File: src/rtl/uart_pkg.sv
// uart_pkg: register offsets, STATUS bit positions and FSM encoding for mmio_uart_tx
package uart_pkg;
   localparam logic [2:0] TXDATA_OFF = 3'd0;
   localparam logic [2:0] STATUS_OFF = 3'd4;
   localparam int ST_BUSY  = 0;
   localparam int ST_FULL  = 1;
   localparam int ST_EMPTY = 2;
   localparam int ST_OVF   = 3;
   localparam int ST_CNT   = 8;
   typedef enum logic [1:0] {
      IDLE  = 2'd0,
      START = 2'd1,
      DATA  = 2'd2,
      STOP  = 2'd3
   } state_t;
endpackage

File: src/rtl/sync_fifo.sv
// sync_fifo: synchronous FIFO with fall-through read data and occupancy count
module sync_fifo #(
   parameter int WIDTH = 8,
   parameter int DEPTH = 4,
   localparam int AW = $clog2(DEPTH),
   localparam int CW = AW + 1
) (
   input  logic             clk,
   input  logic             rst,
   input  logic             push,
   input  logic             pop,
   input  logic [WIDTH-1:0] din,
   output logic [WIDTH-1:0] dout,
   output logic             full,
   output logic             empty,
   output logic [AW:0]      count
);
   logic [WIDTH-1:0] mem_q [DEPTH];
   logic [WIDTH-1:0] mem_d [DEPTH];
   logic [AW-1:0] wr_q, wr_d, rd_q, rd_d;
   logic [AW:0] cnt_q, cnt_d;
   logic do_push, do_pop;
   assign full  = cnt_q == CW'(DEPTH);
   assign empty = cnt_q == '0;
   assign count = cnt_q;
   assign dout  = mem_q[rd_q];
   // a pop in the same cycle frees a slot, so a push into a full FIFO is still accepted
   always_comb begin
      do_pop  = pop && !empty;
      do_push = push && (!full || do_pop);
      mem_d   = mem_q;
      if (do_push) mem_d[wr_q] = din;
      wr_d  = do_push ? wr_q + 1'b1 : wr_q;
      rd_d  = do_pop ? rd_q + 1'b1 : rd_q;
      cnt_d = cnt_q + CW'(do_push) - CW'(do_pop);
   end
   always_ff @(posedge clk) begin
      if (rst) begin
         mem_q <= '{default: '0};
         wr_q  <= '0;
         rd_q  <= '0;
         cnt_q <= '0;
      end else begin
         mem_q <= mem_d;
         wr_q  <= wr_d;
         rd_q  <= rd_d;
         cnt_q <= cnt_d;
      end
   end
endmodule

File: src/rtl/mmio_uart_tx.sv
// mmio_uart_tx: memory-mapped 8N1 UART transmitter with TX FIFO and STATUS register
module mmio_uart_tx
   import uart_pkg::*;
#(
   parameter int          CLKS_PER_BIT = 868,
   parameter int          FIFO_DEPTH   = 4,
   parameter logic [31:0] BASE_ADDR    = 32'h0000_2000
) (
   input  logic        clk,
   input  logic        rst,
   input  logic        rd,
   input  logic [3:0]  we,
   input  logic [31:0] addr_in,
   input  logic [31:0] data_in,
   output logic [31:0] data_out,
   output logic        hit,
   output logic        tx,
   output logic        tx_busy
);
   localparam int BW = $clog2(CLKS_PER_BIT);
   localparam int CW = $clog2(FIFO_DEPTH) + 1;
   state_t state_q, state_d;
   logic [BW-1:0] baud_q, baud_d;
   logic [2:0] bit_q, bit_d;
   logic [7:0] shift_q, shift_d, fifo_dout;
   logic [31:0] dout_q, dout_d, status;
   logic [CW-1:0] count;
   logic tx_q, tx_d, ovf_q, ovf_d;
   logic sel_status, push, pop, full, empty, baud_last;
   logic unused_ok;
   assign unused_ok  = ^{we[3:1], addr_in[1:0], data_in[31:8]};
   assign hit        = addr_in[31:3] == BASE_ADDR[31:3];
   assign sel_status = addr_in[2] == STATUS_OFF[2];
   assign push       = hit && addr_in[2] == TXDATA_OFF[2] && we[0];
   assign baud_last  = baud_q == BW'(CLKS_PER_BIT - 1);
   assign data_out   = dout_q;
   assign tx         = tx_q;
   assign tx_busy    = state_q != IDLE;
   sync_fifo #(.WIDTH(8), .DEPTH(FIFO_DEPTH)) u_fifo (
      .clk   (clk),
      .rst   (rst),
      .push  (push),
      .pop   (pop),
      .din   (data_in[7:0]),
      .dout  (fifo_dout),
      .full  (full),
      .empty (empty),
      .count (count)
   );
   always_comb begin
      status           = '0;
      status[ST_BUSY]  = state_q != IDLE;
      status[ST_FULL]  = full;
      status[ST_EMPTY] = empty;
      status[ST_OVF]   = ovf_q;
      status[ST_CNT +: CW] = count;
      dout_d = (hit && rd && sel_status) ? status : '0;
      ovf_d  = ovf_q;
      if (push && full && !pop) ovf_d = 1'b1;
      else if (hit && sel_status && we[0] && data_in[ST_OVF]) ovf_d = 1'b0;
   end
   // tx_d is the line level for the cycle after the edge, so transitions load it directly
   always_comb begin
      state_d = state_q;
      baud_d  = baud_last ? '0 : baud_q + 1'b1;
      bit_d   = bit_q;
      shift_d = shift_q;
      tx_d    = tx_q;
      pop     = 1'b0;
      case (state_q)
         IDLE: begin
            baud_d = '0;
            tx_d   = empty;
            if (!empty) begin
               pop     = 1'b1;
               shift_d = fifo_dout;
               state_d = START;
            end
         end
         START: if (baud_last) begin
            state_d = DATA;
            bit_d   = '0;
            tx_d    = shift_q[0];
         end
         DATA: if (baud_last) begin
            shift_d = shift_q >> 1;
            tx_d    = shift_q[1];
            bit_d   = bit_q + 1'b1;
            if (bit_q == 3'd7) begin
               state_d = STOP;
               tx_d    = 1'b1;
            end
         end
         STOP: if (baud_last) begin
            tx_d = empty;
            if (!empty) begin
               pop     = 1'b1;
               shift_d = fifo_dout;
               state_d = START;
            end else state_d = IDLE;
         end
         default: state_d = IDLE;
      endcase
   end
   always_ff @(posedge clk) begin
      if (rst) begin
         state_q <= IDLE;
         baud_q  <= '0;
         bit_q   <= '0;
         shift_q <= '0;
         tx_q    <= 1'b1;
         ovf_q   <= 1'b0;
         dout_q  <= '0;
      end else begin
         state_q <= state_d;
         baud_q  <= baud_d;
         bit_q   <= bit_d;
         shift_q <= shift_d;
         tx_q    <= tx_d;
         ovf_q   <= ovf_d;
         dout_q  <= dout_d;
      end
   end
endmodule

File: config.mk
export PLATFORM = ihp-sg13g2
export DESIGN_NAME = mmio_uart_tx
export DESIGN_NICKNAME = d
export VERILOG_FILES = /design/src/rtl/uart_pkg.sv /design/src/rtl/sync_fifo.sv /design/src/rtl/mmio_uart_tx.sv
export SDC_FILE = /design/constraint.sdc
export NUM_CORES = 1
export LEC_CHECK = 0
export BUFFER_PORTS_ARGS = -buffer_cell sg13g2_buf_2
export CORE_MARGIN = 20
export CORE_UTILIZATION = 30
export CTS_CLUSTER_DIAMETER = 40
export DETAILED_ROUTE_END_ITERATION = 7
export SLEW_MARGIN = 20
export SYNTH_ARGS = -nofsm -noshare
export SYNTH_HDL_FRONTEND = slang
export SYNTH_HIERARCHICAL = 1
export SYNTH_SLANG_ARGS = --single-unit
File: constraint.sdc
create_clock -name clk -period 5.6 [get_ports clk]
set_input_delay 1.68 -clock clk [delete_from_list [all_inputs] [get_ports clk]]
set_output_delay 1.68 -clock clk [all_outputs]
set_load 0.005 [all_outputs]
File: ihp-sg13g2_excerpts/config.mk
# Excerpt of ihp-sg13g2/config.mk
# The design's config.mk overrides what is set with ?=.
export DONT_USE_CELLS += \
sg13g2_lgcp_1 \
sg13g2_sighold \
sg13g2_slgcp_1 \
sg13g2_dfrbp_2
export CORE_MARGIN ?= 17.5
export PLACE_DENSITY ?= 0.65
export MIN_ROUTING_LAYER    ?= Metal2
export MAX_ROUTING_LAYER    ?= Metal5
File: ihp-sg13g2_excerpts/tech.lef
# Excerpt of ihp-sg13g2/lef/sg13g2_tech.lef
LAYER Metal1
  TYPE ROUTING ;
  DIRECTION HORIZONTAL ;
  PITCH 0.42 ;
  WIDTH 0.16 ;
END Metal1
LAYER Metal2
  TYPE ROUTING ;
  DIRECTION VERTICAL ;
  PITCH 0.48 ;
  WIDTH 0.20 ;
END Metal2
LAYER Metal3
  TYPE ROUTING ;
  DIRECTION HORIZONTAL ;
  PITCH 0.42 ;
  WIDTH 0.20 ;
END Metal3
LAYER Metal4
  TYPE ROUTING ;
  DIRECTION VERTICAL ;
  PITCH 0.48 ;
  WIDTH 0.20 ;
END Metal4
LAYER Metal5
  TYPE ROUTING ;
  DIRECTION HORIZONTAL ;
  PITCH 0.42 ;
  WIDTH 0.20 ;
END Metal5
# Excerpt of ihp-sg13g2/lef/sg13g2_stdcell.lef
SITE CoreSite
  CLASS CORE ;
  SIZE 0.48 BY 3.78 ;
END CoreSite
File: ihp-sg13g2_excerpts/setRC.tcl
# Excerpt of ihp-sg13g2/setRC.tcl
# kohm/um and pF/um, for estimates until the routed wires are extracted.
set_layer_rc -layer Metal2 -resistance 2.53519E-03 -capacitance 1.69121E-04
set_layer_rc -layer Metal3 -resistance 1.54329E-03 -capacitance 1.82832E-04
set_layer_rc -layer Metal4 -resistance 6.31424E-04 -capacitance 1.66454E-04
set_layer_rc -layer Metal5 -resistance 6.84051E-04 -capacitance 8.57431E-05
set_wire_rc -signal -resistance 2.07259E-03 -capacitance 1.73072E-04
set_wire_rc -clock -resistance 2.48603E-03 -capacitance 1.44812E-04
File: ihp-sg13g2_excerpts/cells.lib
/* An excerpt, not the whole library; the values are those that the flow read. It holds, for a
   selection of cell families, the type with the most instances after synthesis (run 1). It also
   covers part of the worst setup path after synthesis (run 1). Delay tables are given for some arcs
   of that path, cut to the rows and columns near its slews and loads. Further tables are examples,
   with their first few index points only. Everything else is left out. */
/* ihp-sg13g2/lib/sg13g2_stdcell_typ_1p20V_25C.lib */
library (sg13g2_stdcell_typ_1p20V_25C) {
  delay_model : table_lookup;
  capacitive_load_unit (1,pf);
  leakage_power_unit : "1pW";
  time_unit : "1ns";
  voltage_unit : "1V";
  nom_temperature : 25;
  nom_voltage : 1.2;
  operating_conditions (sg13g2_stdcell_typ_1p20V_25C) {
    process : 1;
    temperature : 25;
    voltage : 1.2;
  }
  lu_table_template (TIMING_DELAY_7x7ds1) {
    variable_1 : input_net_transition;
    variable_2 : total_output_net_capacitance;
  }
  power_lut_template (passive_POWER_7x1ds1) {
    variable_1 : input_transition_time;
  }
  cell (sg13g2_a21oi_1) {
    area : 9.072;
    cell_leakage_power : 114.477;
    pin (Y) {
      direction : "output";
      function : "!((A1*A2)+B1)";
    }
    pin (A1) {
      direction : "input";
      capacitance : 0.00301392;
    }
    pin (A2) {
      direction : "input";
      capacitance : 0.00304949;
    }
    pin (B1) {
      direction : "input";
      capacitance : 0.00287829;
    }
  }
  cell (sg13g2_and4_1) {
    area : 14.5152;
    pin (X) {
      direction : "output";
      function : "(A*B*C*D)";
      timing () {
        related_pin : "C";
        timing_sense : positive_unate;
        timing_type : combinational;
        cell_rise (TIMING_DELAY_7x7ds1) {
          index_1 ("0.0186, 0.0966");
          index_2 ("0.001, 0.0234");
          values ( \
            "0.135677, 0.218892", \
            "0.163985, 0.247489" \
          );
        }
      }
    }
    pin (A) {
      direction : "input";
      capacitance : 0.00236977;
    }
    pin (B) {
      direction : "input";
      capacitance : 0.00249579;
    }
    pin (C) {
      direction : "input";
      capacitance : 0.00249119;
    }
    pin (D) {
      direction : "input";
      capacitance : 0.00249915;
    }
  }
  cell (sg13g2_and4_2) {
    area : 16.3296;
    pin (X) {
      direction : "output";
      function : "(A*B*C*D)";
      timing () {
        related_pin : "D";
        timing_sense : positive_unate;
        timing_type : combinational;
        cell_rise (TIMING_DELAY_7x7ds1) {
          index_1 ("0.0186, 0.0966");
          index_2 ("0.001, 0.0468");
          values ( \
            "0.16799, 0.266941", \
            "0.1966, 0.295924" \
          );
        }
      }
    }
    pin (A) {
      direction : "input";
      capacitance : 0.00237367;
    }
    pin (B) {
      direction : "input";
      capacitance : 0.00249258;
    }
    pin (C) {
      direction : "input";
      capacitance : 0.00249039;
    }
    pin (D) {
      direction : "input";
      capacitance : 0.0024971;
    }
  }
  cell (sg13g2_buf_1) {
    area : 7.2576;
    cell_leakage_power : 110.317;
    pin (X) {
      direction : "output";
      function : "A";
    }
    pin (A) {
      direction : "input";
      capacitance : 0.00226339;
    }
  }
  cell (sg13g2_dfrbpq_1) {
    area : 48.9888;
    cell_leakage_power : 510.516;
    pin (Q) {
      direction : "output";
      function : "IQ";
    }
    pin (CLK) {
      direction : "input";
      capacitance : 0.00276968;
      internal_power () {
        rise_power (passive_POWER_7x1ds1) {
          index_1 ("0.0186, 0.0966");
          values ( \
            "0.0110468, 0.0106605" \
          );
        }
      }
    }
    pin (D) {
      direction : "input";
      capacitance : 0.00141962;
    }
    pin (RESET_B) {
      direction : "input";
      capacitance : 0.00508666;
    }
    ff (IQ,IQN) {
      clear : "RESET_B'";
      clocked_on : "CLK";
      next_state : "D";
    }
  }
  cell (sg13g2_nand2_1) {
    area : 7.2576;
    cell_leakage_power : 81.2456;
    pin (Y) {
      direction : "output";
      function : "!(A*B)";
    }
    pin (A) {
      direction : "input";
      capacitance : 0.00288593;
    }
    pin (B) {
      direction : "input";
      capacitance : 0.00297812;
    }
  }
  cell (sg13g2_nor4_2) {
    area : 21.7728;
    pin (Y) {
      direction : "output";
      function : "!(A+B+C+D)";
      timing () {
        related_pin : "A";
        timing_sense : negative_unate;
        timing_type : combinational;
        cell_rise (TIMING_DELAY_7x7ds1) {
          index_1 ("0.0186, 0.0966");
          index_2 ("0.001, 0.0468, 0.078");
          values ( \
            "0.111204, 0.386114, 0.570494", \
            "0.13666, 0.41212, 0.597162" \
          );
        }
      }
    }
    pin (A) {
      direction : "input";
      capacitance : 0.00575888;
    }
    pin (B) {
      direction : "input";
      capacitance : 0.00571716;
    }
    pin (C) {
      direction : "input";
      capacitance : 0.00567206;
    }
    pin (D) {
      direction : "input";
      capacitance : 0.00553397;
    }
  }
}
Cells and area after synthesis (run 1), for the excerpt's cell types
{"cell_type": "dfrbpq_1", "count": 71, "area_um2": 3478.2}
{"cell_type": "nand2_1", "count": 64, "area_um2": 464.5}
{"cell_type": "a21oi_1", "count": 35, "area_um2": 317.5}
{"cell_type": "buf_1", "count": 34, "area_um2": 246.8}
{"cell_type": "and4_1", "count": 6, "area_um2": 87.1}
{"cell_type": "nor4_2", "count": 2, "area_um2": 43.5}
{"cell_type": "and4_2", "count": 1, "area_um2": 16.3}
{"cell_type": "types not in the excerpt (32)", "count": 199, "area_um2": 2394.9}
{"cell_type": "total", "count": 412, "area_um2": 7048.8}

Cell delays on the worst setup path before layout (run 1)
No wires, ideal clock.
{"block": "synth_path_start", "path_kind": "input -> output", "input_arrival_ns": 1.6800}
{"cell_type": "nor4_2", "arc": "A->Y", "edge_in_out": "fall->rise", "input_transition_ns": 0.0000, "fanout": 1, "load_pF": 0.0025, "arc_delay_ns": 0.1143, "t_out_ns": 1.7943}
{"cell_type": "and4_1", "arc": "C->X", "edge_in_out": "rise->rise", "input_transition_ns": 0.0839, "fanout": 1, "load_pF": 0.0026, "arc_delay_ns": 0.1652, "t_out_ns": 1.9595}
{"cell_type": "and4_2", "arc": "D->X", "edge_in_out": "rise->rise", "input_transition_ns": 0.0381, "fanout": 5, "load_pF": 0.0158, "arc_delay_ns": 0.2071, "t_out_ns": 2.1666}
{"block": "synth_path_end", "t_arrival_ns": 2.1666, "required_time_ns": 3.9200, "path_slack_ns": 1.7534}

==> results.yml, run 1 <==
run_status:
  run_status: "complete, but fails checks"
  failed_checks: "max-fanout violations"
synth:
  syn_inst: 412
  ys_seq_elements: 71
  avgSynthCellArea_um2: 17.1
  yosys.cell_types.count: 39
  synthFlopType: "dfrbpq_1"
  ys_seq_area_share_pct: 49.3
  synth_area_um2: 7050
  ys_warn_count: 4
pwr:
  p_leak_nw: 906
  p_per_area_nw_per_um2: 152
  vdd_drop_max_mv: 2.25
  total_power_w: 0.00133
detailed_routing:
  antenna_left: 0
  wl_mm: 13.0
  vias: 3040
  remaining_drc_errors: 0
  initialDrtViolationCount: 137
  dr.pass1.iters: 4
  wl_per_cell_um: 23.2
  via_per_inst: 5.43
critical_path:
  reg2reg_depth: 7
  crit_type: "primary input to primary output"
  r2r-start: "baud_q[0]$_SDFF_PP0_"
  path_common_cell: "buf_2"
  start_kind: "primary input"
  cp_num_buf_inv: 2
  critPathMaxStageDelay_ps: 220
  critical_path_depth: 5
  path_delay_family: "simple AND/OR/NAND/NOR gates"
  crit_start: "addr_in[6]"
  rr_endpoint: "u_fifo/mem_q[27]$_SDFFE_PP0P_"
  rrSetupSlack_ps: 3720
  required_ps: 3920
  crit_path_end: "hit"
  end_kind: "primary output"
  crit_fanout: 5
  crit_chain: "buf_2 -> nor4_1 -> and4_1 -> and4_2 -> buf_2"
  cp.arrival_ps: 2380
  cp_slowest_cell: "and4_2"
sta:
  worst_pin_slew_ps: 476
  max_freq_ghz: 0.246
  min_period_over_period_pct: 72.6
  fanout_violations: 1
  slew_headroom_pct: 81.0
  finalSetupViolCount: 0
  rsz0062_at_grt: "no"
  finalClockSkew_ps: 2.89
  report.final.slew_viol_count: 0
  totalNegativeSetupSlack_ps: 0
  hold_violations: 0
  finalCriticalPeriod_ps: 4060
finish:
  antenna_cells: 0
  final_cells: 560
  post-route-util_pct: 38.7
  drive_gt1_share_pct: 15.0
  area_growth_pct: 23.8
  nets: 624
  fin_area_um2: 8730
  fill_cells: 1411
clock_network:
  cts_tree: "built"
  ctsHoldBuffers: 0
  cts-buffers-inserted: 17
  clock-sinks: 71
  cts_setup_buffers: 0
  htreeDepth: 4
  clk_latency_ps: 290
  clk_path_buf_depth: 2
  clk_pin_slew_ps: 30
  cts_resized: 0
  clockRootBuffer: "buf_8"
die:
  dieArea_um2: 37400
  dieHeight_um: 193
  nWellTaps: 0
  io_pins: 106
  placementRows: 39
  dieWidth_um: 193
  core_area_um2: 22600
  start_util_pct: 31.2
global_route:
  gr-total-overflow: 0
  grt_first_pass_wirelength_mm: 20.6
  first_global_vias: 3118
  antenna_found_initial: 0
  grt_use_total_pct: 4.94
  grt_max_degree: 17
flow_run:
  maxCapViolCount: 0
placed_design:
  io_buffers: 51
  dp.cells: 534
  placed_area_um2: 7930
  place_hpwl_mm: 9.83
  place.gp.congestion: 0.542
worst_hold_path:
  hold_path_class: "flip-flop to flip-flop"
## routing by layer
metal	global-route usage, %	wire, um	vias to the layer above
Metal5	0	0	-
Metal4	0.0601	359	0
Metal3	7.67	5320	61
Metal2	12.6	7290	1351
Metal1	-	-	1628
## cells in the mapped netlist (all sizes together), types with 3 or more instances
master,count,area share (%)
nand4,5,0.77
a21oi,35,4.5
nor2b,20,2.6
xor2,8,1.6
buf,44,5.7
xnor2,6,1.2
a21o,4,0.72
mux4,8,4.3
nor4,6,1.2
dfrbpq,71,49
mux2,21,5.6
and2,16,2.1
o21ai,19,2.4
nand3b,7,1.3
nor3,6,0.88
inv,10,0.77
a22oi,3,0.46
and4,7,1.5
nand2b,7,0.90
nor2,29,3.1
nand3,6,0.77
nand2,64,6.6
## layout by cell type (no fill, tap or decap), types with 2 or more instances in the layout
cell       n
nor4_1     4
nor2b_1   19
o21ai_1   19
and2_1    16
buf_1     24
inv_1     19
nor2_2     2
nand2_1   64
nand3_1    6
and4_1     6
dfrbpq_1  71
mux2_1    13
xor2_1     8
nand2b_1   7
mux2_2     8
nor4_2     2
nor2_1    27
tiehi     71
buf_16    16
nor3_1     5
xnor2_1    6
a22oi_1    3
nand4_1    5
tielo     25
mux4_1     8
a21o_1     4
buf_2     51
a21oi_1   35
nand3b_1   7
## worst reg2reg max path: cells and delay by family (launching register included)
kind	cells	stage delay (ps)
muxes	1	270
and+or+nand+nor	4	900
DFF	1	240
AOI/OAI and AO/OA	2	350
## kinds of logic (layout without fill, tap and decap cells)
kind of cell / Yosys count / in the layout / synth area share (%)
xor gates and xnor gates: 14 / 14 / 2.88
buffers and inverters: 56 / 111 / 6.90
muxes: 29 / 29 / 9.94
AOI/OAI and AO/OA: 61 / 61 / 8.13
and+or+nand+nor: 178 / 178 / 22.5
other: 3 / 96 / 0.309
DFF: 71 / 71 / 49.3
## flip-flops by register name (all words and copies together) (netlist names)
name          flops
u_fifo/mem_q     32
baud_q           10
shift_q           8
data_out          7
bit_q             3
u_fifo/count      3
state_q           2
u_fifo/rd_q       2
u_fifo/wr_q       2
ovf_q             1
tx                1
## worst min path at each step
stage	start	end	cells past startpoint
3_3_place_gp	ovf_q$_SDFFE_PP0P_	data_out[3]$_SDFF_PP0_	1
3_5_place_dp	ovf_q$_SDFFE_PP0P_	data_out[3]$_SDFF_PP0_	1
4_1_cts	ovf_q$_SDFFE_PP0P_	data_out[3]$_SDFF_PP0_	1
5_1_grt	ovf_q$_SDFFE_PP0P_	data_out[3]$_SDFF_PP0_	1
2_1_floorplan	ovf_q$_SDFFE_PP0P_	data_out[3]$_SDFF_PP0_	1
6_report	ovf_q$_SDFFE_PP0P_	data_out[3]$_SDFF_PP0_	1
## final cells by class
class | instances | area, um2 | area share [%]
Tie cell | 96 | 697 | 7.98
Clock buffer | 17 | 749 | 8.59
Timing Repair Buffer | 75 | 637 | 7.30
Multi-Input combinational cell | 282 | 3060 | 35.1
Sequential cell | 71 | 3480 | 39.9
Clock inverter | 9 | 49.0 | 0.561
Inverter | 10 | 54.4 | 0.624
## report_power, final
| group | total (W) | switching, W | internal (W) |
|---|---|---|---|
| registers | 0.000688 | 0.000000960 | 0.000687 |
| logic | 0.0000299 | 0.0000187 | 0.0000111 |
| clock network | 0.000608 | 0.000176 | 0.000431 |
| total | 0.00133 | 0.000196 | 0.00113 |
## stage by stage
| stage | worst slack, ps | hold slack, ps |
|---|---|---|
| global route | 1480 | 286 |
| floorplan | 1750 | 255 |
| CTS | 1540 | 273 |
| detailed placement | 1540 | 265 |
| finish | 1540 | 269 |
| global placement | 1550 | 265 |
No activity file was read; power rests on OpenSTA's default activity.
==> run 2: changes to the inputs <==
==> constraint.sdc (replaced) <==
create_clock -name clk -period 4 [get_ports clk]
set_input_delay 1.2 -clock clk [delete_from_list [all_inputs] [get_ports clk]]
set_output_delay 1.2 -clock clk [all_outputs]
set_load 0.005 [all_outputs]
==> run 2 against run 1 <==
  * Critical path depth unchanged
  * Global-route usage hardly changed
  * Largest cell class unchanged
  * Cell count decreased by 0.18%
  * Count of clock-buffer cells in the layout is the same
  * Non-clock buffer count fell by 1
  * Core utilization hardly changed
  * The run still ends with max-fanout violations unresolved
  * Combinational power is 39% higher
  * Highest routed layer unchanged
  * Setup slack got worse by 620 ps
  * Final area about the same
==> results.yml, run 2 (synthesis gave the netlist of run 1 again) <==
run_status:
  run_status: "complete, but fails checks"
  failed_checks: "max-fanout violations"
detailed_routing:
  wl_per_cell_um: 23.3
  wl_metal4_um: 154
  via_per_inst: 5.30
  dr.pass1.iters: 5
  remaining_drc_errors: 0
  wl_mm: 13.0
  antenna_left: 0
  wl_metal2_mm: 7.46
  initialDrtViolationCount: 134
  vias: 2961
  dr_wl_metal3_mm: 5.39
  top_layer_used: "Metal4"
finish:
  area_growth_pct: 23.7
  nets: 623
  mostFrequentLayoutCells: "71 x dfrbpq_1, 71 x tiehi, 64 x nand2_1"
  regMostFlops: "u_fifo/mem_q"
  largestRegisters: "u_fifo/mem_q (32), baud_q (10), shift_q (8)"
  antenna_cells: 0
  drive_gt1_share_pct: 15.0
  largest_reg_flops: 32
clock_network:
  cts-buffers-inserted: 17
  clk_path_buf_depth: 2
  htreeDepth: 4
  cts_setup_buffers: 0
  clock-sinks: 71
  clk_pin_slew_ps: 30
  ctsHoldBuffers: 0
  cts_resized: 0
  clockRootBuffer: "buf_8"
  clk_latency_ps: 300
  cts_tree: "built"
sta:
  finalClockSkew_ps: 4.18
  hold_violations: 0
  slew_headroom_pct: 80.6
  finalSetupViolCount: 0
  finalCriticalPeriod_ps: 3080
  max_freq_ghz: 0.324
  worst_pin_slew_ps: 485
  rsz0062_at_grt: "no"
  fanout_violations: 1
  min_period_over_period_pct: 77.1
  report.final.slew_viol_count: 0
  totalNegativeSetupSlack_ps: 0
placed_design:
  io_buffers: 51
  place_hpwl_mm: 9.82
  place.gp.congestion: 0.542
critical_path:
  end_kind: "primary output"
  path_delay_family: "simple AND/OR/NAND/NOR gates"
  start_kind: "primary input"
  cp_slowest_cell: "and4_2"
  critPathMaxStageDelay_ps: 220
  required_ps: 2800
  crit_fanout: 5
  rrSetupSlack_ps: 2160
  crit_type: "primary input to primary output"
  cp.arrival_ps: 1880
  crit_chain: "buf_2 -> nor4_2 -> and4_1 -> and4_2 -> buf_2"
  cp_num_buf_inv: 2
  path_common_cell: "buf_2"
die:
  core_area_um2: 22600
  io_pins: 106
  nWellTaps: 0
  dieArea_um2: 37400
  dieWidth_um: 193
  placementRows: 39
  start_util_pct: 31.2
  dieHeight_um: 193
pwr:
  p_leak_nw: 904
  p_seq_share_pct: 51.8
  internal_power_w: 0.00158
  clkPwrFrac_pct: 46.0
  p_per_area_nw_per_um2: 213
  power_frac_comb_pct: 2.2
  total_power_w: 0.00186
  p_sw_w: 0.000277
  vdd_drop_max_mv: 4.04
  switching_share_pct: 14.9
global_route:
  gr-total-overflow: 0
  grt_first_pass_wirelength_mm: 20.3
  grt_use_total_pct: 4.96
  antenna_found_initial: 0
  grt_max_degree: 17
  first_global_vias: 3047
flow_run:
  maxCapViolCount: 0
worst_hold_path:
  hold_path_class: "flip-flop to flip-flop"
run 2: cell count changes in the layout (fill, tap and decap cells not counted):
cell / change
buf_1: -1
run 2: worst paths after layout:
check | startpoint | end | cells past startpoint
min reg2reg | ovf_q$_SDFFE_PP0P_ | data_out[3]$_SDFF_PP0_ | 1
max | addr_in[22] | hit | 5
max reg2reg | baud_q[5]$_SDFF_PP0_ | u_fifo/mem_q[25]$_SDFFE_PP0P_ | 7
min | ovf_q$_SDFFE_PP0P_ | data_out[3]$_SDFF_PP0_ | 1
run 2: final cells by class:
| cell class | instances | area, um2 |
|---|---|---|
| inverter | 10 | 54.4 |
| sequential | 71 | 3480 |
| fill | 1436 | 13900 |
| timing repair buffer | 74 | 630 |
| tie | 96 | 697 |
| clock buffer | 17 | 749 |
| clock inverter | 9 | 49.0 |
| multi-input combinational | 282 | 3060 |
run 2: worst register-to-register path, stage delays in order, from the launching register on:
cell and delay, ps:
dfrbpq_1 230, and4_1 200, nand4_1 160, o21ai_1 240, nand2b_1 140, o21ai_1 110
nor3_2 390, mux2_2 270
run 2: metrics by stage:
stage / setup slack [ps] / util, % / instance area [um2] / hold slack [ps] / cells
6_report: 915 / 38.6 / 8720 / 274 / 559
5_1_grt: 863 / 38.6 / 8720 / 283 / 559
4_1_cts: 915 / 38.6 / 8720 / 276 / 559
3_5_place_dp: 915 / 35.1 / 7920 / 269 / 533
3_3_place_gp: 909 / 35.1 / 7920 / 263 / 533
2_1_floorplan: 1110 / - / 7720 / 255 / 505
run 2: per-layer routing:
metal   up-vias  GRT usage [%]
Metal1     1623              -
Metal2     1293           12.8
Metal3       45           7.63
Metal4        0              0
Metal5        -              0
run 2: power groups by stage:
| stage | Combinational (W) | Clock, W | Sequential [W] |
|---|---|---|---|
| CTS | 0.0000393 | 0.000869 | 0.000963 |
| finish | 0.0000416 | 0.000855 | 0.000964 |
| global route | 0.0000477 | 0.000901 | 0.000963 |
| floorplan | 0.0000241 | 0 | 0.000972 |
| detailed placement | 0.0000392 | 0 | 0.000972 |
| global placement | 0.0000381 | 0 | 0.000972 |
==> run 3: changes to the inputs <==
==> constraint.sdc (replaced) <==
create_clock -name clk -period 3.2 [get_ports clk]
set_input_delay 0.96 -clock clk [delete_from_list [all_inputs] [get_ports clk]]
set_output_delay 0.96 -clock clk [all_outputs]
set_load 0.005 [all_outputs]
==> run 3 against run 2 <==
  * The flow still finishes with violations (max-fanout violations)
  * Register-to-register slack got worse by 840 ps
  * Flip-flop and latch count is the same
  * Die area is the same
  * Sequential power grew 24%
  * Via count is essentially flat
  * Core utilization is the same
  * Clock skew increased by 1.6 ps
  * Setup slack got worse by 360 ps
  * Largest cell class unchanged
==> results.yml, run 3 (synthesis gave the netlist of run 1 again) <==
die:
  start_util_pct: 31.2
  dieWidth_um: 193
  core_area_um2: 22600
  dieArea_um2: 37400
  dieHeight_um: 193
  placementRows: 39
  io_pins: 106
  nWellTaps: 0
pwr:
  vdd_drop_max_mv: 6.58
  p_leak_nw: 911
  p_per_area_nw_per_um2: 267
detailed_routing:
  dr.pass1.iters: 4
  remaining_drc_errors: 0
  wl_mm: 13.1
  wl_metal4_um: 199
  vias: 2962
  wl_metal2_mm: 7.59
  wl_per_cell_um: 23.5
  top_layer_used: "Metal4"
  dr_wl_metal3_mm: 5.33
  antenna_left: 0
  via_per_inst: 5.30
  initialDrtViolationCount: 101
sta:
  max_freq_ghz: 0.379
  fanout_violations: 1
  report.final.slew_viol_count: 0
  slew_headroom_pct: 81.6
  finalSetupViolCount: 0
  finalClockSkew_ps: 5.82
  totalNegativeSetupSlack_ps: 0
  holdWs_ps: 277
  worst_pin_slew_ps: 463
  min_period_over_period_pct: 82.5
  rsz0062_at_grt: "no"
  finalCriticalPeriod_ps: 2640
  hold_violations: 0
clock_network:
  clk_latency_ps: 300
  clk_path_buf_depth: 2
  clk_pin_slew_ps: 30
  htreeDepth: 4
  ctsHoldBuffers: 0
  clockRootBuffer: "buf_8"
  cts_resized: 0
  cts-buffers-inserted: 17
  clock-sinks: 71
  cts_tree: "built"
  cts_setup_buffers: 0
global_route:
  antenna_found_initial: 0
  grt_max_degree: 17
  gr-total-overflow: 0
  grt_use_total_pct: 5.01
  first_global_vias: 3094
  grt_first_pass_wirelength_mm: 20.4
critical_path:
  required_ps: 2240
  crit_start: "addr_in[19]"
  crit_fanout: 5
  crit_type: "primary input to primary output"
  end_kind: "primary output"
  r2r-start: "baud_q[5]$_SDFF_PP0_"
  start_kind: "primary input"
  cp.arrival_ps: 1680
finish:
  drive_gt1_share_pct: 15.0
  area_growth_pct: 23.7
  antenna_cells: 0
  regMostFlops: "u_fifo/mem_q"
  mostFrequentLayoutCells: "71 x dfrbpq_1, 71 x tiehi, 64 x nand2_1"
  largest_reg_flops: 32
  nets: 623
  regArea_um2: 3480
  fill_cells: 1401
  multi_input_area_um2: 3060
  largestRegisters: "u_fifo/mem_q (32), baud_q (10), shift_q (8)"
placed_design:
  place.gp.congestion: 0.543
  place_hpwl_mm: 9.98
  io_buffers: 51
run_status:
  failed_checks: "max-fanout violations"
  run_status: "complete, but fails checks"
flow_run:
  maxCapViolCount: 0
worst_hold_path:
  hp-start: "ovf_q$_SDFFE_PP0P_"
  hold_path_class: "flip-flop to flip-flop"
==> run 3: metal layers <==
layer / up-vias / GRT usage [%]
Metal1: 1623 / -
Metal2: 1297 / 13.3
Metal3: 42 / 7.43
Metal4: 0 / 0
Metal5: - / 0
==> run 3: final timing paths <==
path                                         to  slack, ps  depth (start not counted)
setup / recovery                            hit        560                          5
setup reg to reg  u_fifo/mem_q[24]$_SDFFE_PP0P_       1320                          7
hold reg to reg          data_out[3]$_SDFF_PP0_        280                          1
hold / removal           data_out[3]$_SDFF_PP0_        280                          1
==> run 3: final cells by class <==
| type | instances | share of cell area (%) |
|---|---|---|
| Inverter | 10 | 0.624 |
| Clock buffer | 17 | 8.59 |
| Timing Repair Buffer | 74 | 7.22 |
| Multi-Input combinational cell | 282 | 35.1 |
| Sequential cell | 71 | 39.9 |
| Tie cell | 96 | 7.99 |
| Clock inverter | 9 | 0.562 |
==> run 3: worst max-delay path: stages <==
cell and delay [ps]:
buf_2 70, nor4_2 150, and4_1 190, and4_2 220, buf_2 100
==> run 3: where the power goes <==
group	switching (W)	internal, W
Sequential	0.00000170	0.00120
Clock	0.000315	0.000756
Combinational	0.0000325	0.0000193
==> run 3: stage by stage <==
| stage | utilization, % | std cells | total power [W] | cell area [um2] | worst slack [ps] |
|---|---|---|---|---|---|
| after floorplan | - | 505 | 0.00124 | 7720 | 793 |
| after global placement | 35.1 | 533 | 0.00126 | 7920 | 536 |
| after detailed placement | 35.1 | 533 | 0.00126 | 7920 | 464 |
| after CTS | 38.6 | 559 | 0.00235 | 8720 | 563 |
| after global routing | 38.6 | 559 | 0.00239 | 8720 | 518 |
| final | 38.6 | 559 | 0.00233 | 8720 | 559 |
